[src/rtl/dyn_branch_predictor.sv]
// Dynamic branch predictor for the IF stage: PHT of saturating counters,
// tagged BTB, optional gshare history and resolved-branch statistics.
module dyn_branch_predictor #(
    parameter int INDEX_BITS = 6,
    parameter int CTR_BITS   = 2,
    parameter int TAG_BITS   = 8,
    parameter int GHR_BITS   = 0,
    parameter int STAT_WIDTH = 16
) (
    input  logic                  CLK,
    input  logic                  Reset_L,
    input  logic                  bp_enable,
    input  logic [31:0]           if_pc,
    output logic                  pred_taken,
    output logic [31:0]           pred_target,
    output logic [INDEX_BITS-1:0] pred_index,
    input  logic                  upd_valid,
    input  logic [31:0]           upd_pc,
    input  logic [INDEX_BITS-1:0] upd_index,
    input  logic                  upd_taken,
    input  logic [31:0]           upd_target,
    input  logic                  upd_mispredict,
    output logic [STAT_WIDTH-1:0] stat_branches,
    output logic [STAT_WIDTH-1:0] stat_mispredicts
);

    localparam int ENTRIES = 1 << INDEX_BITS;
    localparam int GW      = (GHR_BITS > 0) ? GHR_BITS : 1;
    localparam int TAG_LO  = INDEX_BITS + 2;
    localparam int TAG_HI  = INDEX_BITS + TAG_BITS + 1;

    localparam logic [CTR_BITS-1:0] CTR_INIT =
        CTR_BITS'((1 << (CTR_BITS - 1)) - 1);
    localparam logic [CTR_BITS-1:0] CTR_MAX  = '1;
    localparam logic [STAT_WIDTH-1:0] STAT_MAX = '1;

    logic [CTR_BITS-1:0]   ctr [ENTRIES];
    logic [ENTRIES-1:0]    btbValid;
    logic [TAG_BITS-1:0]   btbTag [ENTRIES];
    logic [31:0]           btbTarget [ENTRIES];
    logic [GW-1:0]         ghr;

    logic [INDEX_BITS-1:0] ghrExt;
    logic [INDEX_BITS-1:0] lookIdx;
    logic [TAG_BITS-1:0]   lookTag;
    logic [TAG_BITS-1:0]   updTag;
    logic                  btbHit;
    logic                  ctrTaken;
    logic [31:0]           pcPlus4;
    logic                  unusedBits;

    assign ghrExt  = (GHR_BITS > 0) ? INDEX_BITS'(ghr) : '0;
    assign lookIdx = if_pc[INDEX_BITS+1:2] ^ ghrExt;
    assign lookTag = if_pc[TAG_HI:TAG_LO];
    assign updTag  = upd_pc[TAG_HI:TAG_LO];

    assign btbHit   = btbValid[lookIdx] && (btbTag[lookIdx] == lookTag);
    assign ctrTaken = ctr[lookIdx][CTR_BITS-1];
    assign pcPlus4  = if_pc + 32'd4;

    // Reset gating keeps the fall-through path clean while Reset_L is low.
    assign pred_index  = lookIdx;
    assign pred_taken  = Reset_L && bp_enable && btbHit && ctrTaken;
    assign pred_target = pred_taken ? btbTarget[lookIdx] : pcPlus4;

    assign unusedBits = ^{if_pc[1:0], if_pc[31:TAG_HI+1],
                          upd_pc[TAG_LO-1:0], upd_pc[31:TAG_HI+1]};

    always_ff @(negedge CLK or negedge Reset_L) begin
        if (!Reset_L) begin
            for (int i = 0; i < ENTRIES; i++) begin
                ctr[i] <= CTR_INIT;
            end
        end else if (upd_valid) begin
            if (upd_taken) begin
                if (ctr[upd_index] != CTR_MAX) begin
                    ctr[upd_index] <= ctr[upd_index] + 1'b1;
                end
            end else if (ctr[upd_index] != '0) begin
                ctr[upd_index] <= ctr[upd_index] - 1'b1;
            end
        end
    end

    // Not-taken outcomes leave the BTB alone; taken ones overwrite aliases.
    always_ff @(negedge CLK or negedge Reset_L) begin
        if (!Reset_L) begin
            btbValid <= '0;
            for (int i = 0; i < ENTRIES; i++) begin
                btbTag[i]    <= '0;
                btbTarget[i] <= '0;
            end
        end else if (upd_valid && upd_taken) begin
            btbValid[upd_index]  <= 1'b1;
            btbTag[upd_index]    <= updTag;
            btbTarget[upd_index] <= upd_target;
        end
    end

    always_ff @(negedge CLK or negedge Reset_L) begin
        if (!Reset_L) begin
            ghr <= '0;
        end else if (upd_valid && (GHR_BITS > 0)) begin
            ghr <= GW'({ghr, upd_taken});
        end
    end

    always_ff @(negedge CLK or negedge Reset_L) begin
        if (!Reset_L) begin
            stat_branches    <= '0;
            stat_mispredicts <= '0;
        end else if (upd_valid) begin
            if (stat_branches != STAT_MAX) begin
                stat_branches <= stat_branches + 1'b1;
            end
            if (upd_mispredict && (stat_mispredicts != STAT_MAX)) begin
                stat_mispredicts <= stat_mispredicts + 1'b1;
            end
        end
    end

endmodule

[config.mk]
export PLATFORM = asap7
export DESIGN_NAME = dyn_branch_predictor
export DESIGN_NICKNAME = d
export VERILOG_FILES = /design/src/rtl/dyn_branch_predictor.sv
export SDC_FILE = /design/constraint.sdc
export NUM_CORES = 2
export LEC_CHECK = 0
export BUFFER_PORTS_ARGS = -buffer_cell BUFx2_ASAP7_75t_R
export CAP_MARGIN = 10
export CORE_MARGIN = 2
export CORE_UTILIZATION = 40
export CORNER = BC
export CTS_CLUSTER_SIZE = 40
export DETAILED_ROUTE_END_ITERATION = 16
export PLACE_DENSITY = 0.66
export SYNTH_ARGS = -nofsm -noshare
export SYNTH_HDL_FRONTEND = slang
export SYNTH_SLANG_ARGS = --single-unit
[constraint.sdc]
# times in ps, capacitances in fF
create_clock -name CLK -period 635 [get_ports CLK]
set_input_delay 190.5 -clock CLK [delete_from_list [all_inputs] [get_ports CLK]]
set_output_delay 190.5 -clock CLK [all_outputs]
set_load 2 [all_outputs]
==> out/qor.csv <==
stage;metric;value;unit
worst_hold_path;min-delay-start;btbValid[17]$_DFFE_NN0P_;
floorplan;core-area;5440;um2
yosys;ys_async_sr_fraction;1.00;
global_routing;grt_pass1_wl;102;mm
power;power.density;7290;nW/um2
global_routing;grt-ovfl-total;0;
critical_path;crit_path_start;btbTag[101]$_DFFE_NN0P_;
layout;area_delta_synth_final;33.2;%
routing;final_antenna_net_count;0;
yosys;synth_area_leaders;DFFASRHQNx1 48%, NAND2x1 13%, OA21x2 12%, OA211x2 6.1%, BUFx2 5.2%;
yosys;avgSynthCellArea;0.143;um2
critical_path;worstPathRequired;445;ps
run;drv_cap;0;
yosys;syn_inst;15300;
clock_network;cts_tree;done;
critical_path;slowest_delay;41;ps
layout;finalNetCount;24100;
critical_path;crit_path_cell_trace;AND2x2 -> AO21x1 -> AO22x1 -> OR4x1 -> OA211x2 -> OR4x1 -> XOR2x2 -> AND5x2 -> BUFx6f -> BUFx6f -> AO21x1 -> OA21x2 -> BUFx2;
floorplan;die_w;77.9;um
run_status;outcome;finished with violations;
layout;layout-drive-gt1-share;0.396;
clock_network;clkSinkCount;2784;
global_routing;grt_pass1_vias;169000;
critical_path;crit-reg2reg-launch;ctr[31]$_DFFE_NN0P_;
global_routing;grt.total_usage;0.138;
routing;drc;0;
yosys;seq_area_frac_synth;0.483;
critical_path;critPathMaxFanout;13;
clock_network;clk_latency;118;ps
placed_design;postPlaceCellArea;2650;um2
critical_path;slowest_stage;DFFASRHQNx1;
routing;totalWireLength;73.3;mm
clock_network;cts_made_buffers;171;
yosys;yosysUniqueCellTypes;46;
timing;slew_headroom;0.362;
timing;final-hold-violation-count;0;
layout;fin_area;2910;um2
timing;fin_skew;12.2;ps
yosys;synth_top_area_cell;DFFASRHQNx1;
critical_path;critPathLaunchType;register;
timing;rsz0062_at_grt;yes;
critical_path;r2r_setup_slack;309;ps
clock_network;cts-htree-levels;4;
floorplan;io_pins;179;
timing;final-setup-viol-count;1641;
critical_path;cp-end-kind;primary output;
clock_network;cts-root-buf;BUFx16f;
floorplan;start_util;0.402;
routing;dr.pass1.iters;6;
floorplan;dieArea;6070;um2
yosys;synthesis.area;2190;um2
floorplan;die_h;77.9;um
global_routing;grt_max_degree;91;
global_routing;top_usage_layer;M2;
floorplan;rows;273;
global_routing;grtUsagem4;0.0675;
routing;vias_per_cell;7.75;
critical_path;criticalPathCategory;reg -> out;
placed_design;pre_cts_ws;-205;ps
routing;dr.first_iter.drc_count;4340;
critical_path;reg2reg_depth;12;
yosys;synth_flop_cell;DFFASRHQNx1;
power;ir_worst_vdd;4.40;mV
power;power_leakage;1920;nW
worst_hold_path;worstHoldPathType;reg -> reg;
yosys;ys_warn_count;1;
routing;via_count;193000;
critical_path;cp.arrival;776;ps
critical_path;critPathCapture;pred_target[9];
run_status;violations;negative setup slack;
yosys;synth_top_area_frac;0.483;
placed_design;routabilityCongestion;0.625;
global_routing;grt.m3_usage;0.274;
clock_network;clockBufferDepth;4;
clock_network;clkTransAtPathRegs;8;ps
timing;tightest_slew;204;ps
layout;diodes;0;
timing;fin_ws;-331;ps
placed_design;port_buffers;154;
timing;slew_viol_final;0;
yosys;synth-seq-cells;2784;
critical_path;r2r-end;ctr[65]$_DFFE_NN0P_;
global_routing;gr-usage-m2;0.303;
placed_design;place_hpwl;50.5;mm
routing;wire_per_inst;2.94;um
==> flip-flops by register name, summed over array words and instances (netlist names) <==
signal and cells:
btbTarget 2048, stat_mispredicts 16, btbTag 512, stat_branches 16, btbValid 64, ctr 128
==> how the worst min path moves through the flow <==
stage	to	slack (ps)	cells after the start
detailed placement	btbValid[17]$_DFFE_NN0P_	38	1
global route	btbValid[17]$_DFFE_NN0P_	40	1
finish	btbValid[17]$_DFFE_NN0P_	38	1
global placement	btbValid[19]$_DFFE_NN0P_	37	1
floorplan	btbValid[13]$_DFFE_NN0P_	35	1
CTS	btbValid[17]$_DFFE_NN0P_	38	1
==> kinds of logic (layout without fill, tap and decap cells) <==
| group | Yosys count | count (layout) | synth area share |
|---|---|---|---|
| AOI/OAI and AO/OA | 5198 | 5198 | 0.251 |
| and+or+nand+nor | 4669 | 4672 | 0.189 |
| DFF | 2784 | 2784 | 0.483 |
| buffers and inverters | 2551 | 8592 | 0.0725 |
| xor gates and xnor gates | 55 | 56 | 0.00404 |
| other | 1 | 2784 | 0.0000200 |
==> metrics by stage <==
step / setup TNS [ps] / instances / utilization / power, mW / hold slack, ps
floorplan: -149584 / 18000 / - / 11.2 / 35.2
global placement: -335916 / 21600 / 0.488 / 12.6 / 37.1
detailed placement: -337642 / 21600 / 0.488 / 12.6 / 37.8
CTS: -19247 / 24800 / 0.531 / 21.1 / 38.0
global route: -24956 / 24900 / 0.535 / 21.9 / 39.6
finish: -36742 / 24900 / 0.535 / 21.2 / 37.6
==> critical path, delay by kind of cell, from the launching register on <==
family / cells / cell delay (ps)
simple gates: 4 / 109
compound gates: 5 / 95
buf+inv: 3 / 54
flops: 1 / 41
xor+xnor: 1 / 27
==> timing repair <==
item / 4_1_cts / 5_1_grt
gates resized for setup: 195 / 176
pin swaps: 103 / 92
gates cloned: 28 / 29
hold buffers: 0 / 0
setup buffers: 83 / 104
endpoints found under the setup margin: 724 / 1102
==> power by group <==
group / switching (mW) / total [mW] / internal (mW)
clock: 4.61 / 9.75 / 5.14
combinational: 1.94 / 4.40 / 2.45
sequential: 0.395 / 7.07 / 6.67
total: 6.94 / 21.2 / 14.3
==> per-layer routing <==
metal / share of wire / wire, um
M7: 0.00030 / 22
M6: 0.0019 / 141
M5: 0.031 / 2250
M4: 0.19 / 14100
M3: 0.48 / 35300
M2: 0.29 / 21500
==> cell usage in the layout, fill, tap and decap left out, types with 70 or more instances in the layout <==
master          n
AND2x2        401
AND3x1         98
AND4x1        101
AO21x1        843
AOI21x1       119
BUFx12f        70
BUFx2         103
BUFx24        175
BUFx3        3515
BUFx6f        810
DFFASRHQNx1  2784
INVx1        3787
NAND2x1      3065
NAND2x2       253
OA211x2      1141
OA21x2       2670
OAI21x1       252
OR3x1         499
TIEHIx1      2784
==> final cells by class <==
class | count | area (um2)
timing repair buffer | 4539 | 458
clock buffer | 216 | 86.6
multi-input combinational | 9926 | 993
inverter | 973 | 43.0
clock inverter | 2864 | 129
sequential | 2784 | 1060
tap | 821 | 23.9
fill | 27300 | 2530
tie | 2784 | 122
==> synth_stat cells, types with 14 or more instances <==
library cell     n
BUFx3           26
OA21x2        2670
DFFASRHQNx1   2784
OAI21x1        252
INVx1          971
OA211x2       1141
OR4x1           40
OR2x2           54
AND2x2         403
AOI21x1        119
OA22x2          21
BUFx2         1545
AO21x1         843
XNOR2x2         41
AO33x2          24
AND3x1         107
AOI22x1         26
NAND2x1       3316
NOR2x1          21
AND5x1          31
AND4x1         103
AO22x1          26
OR5x1           31
OR3x1          552
AO221x1         14
(Power assumes the default switching activity.)
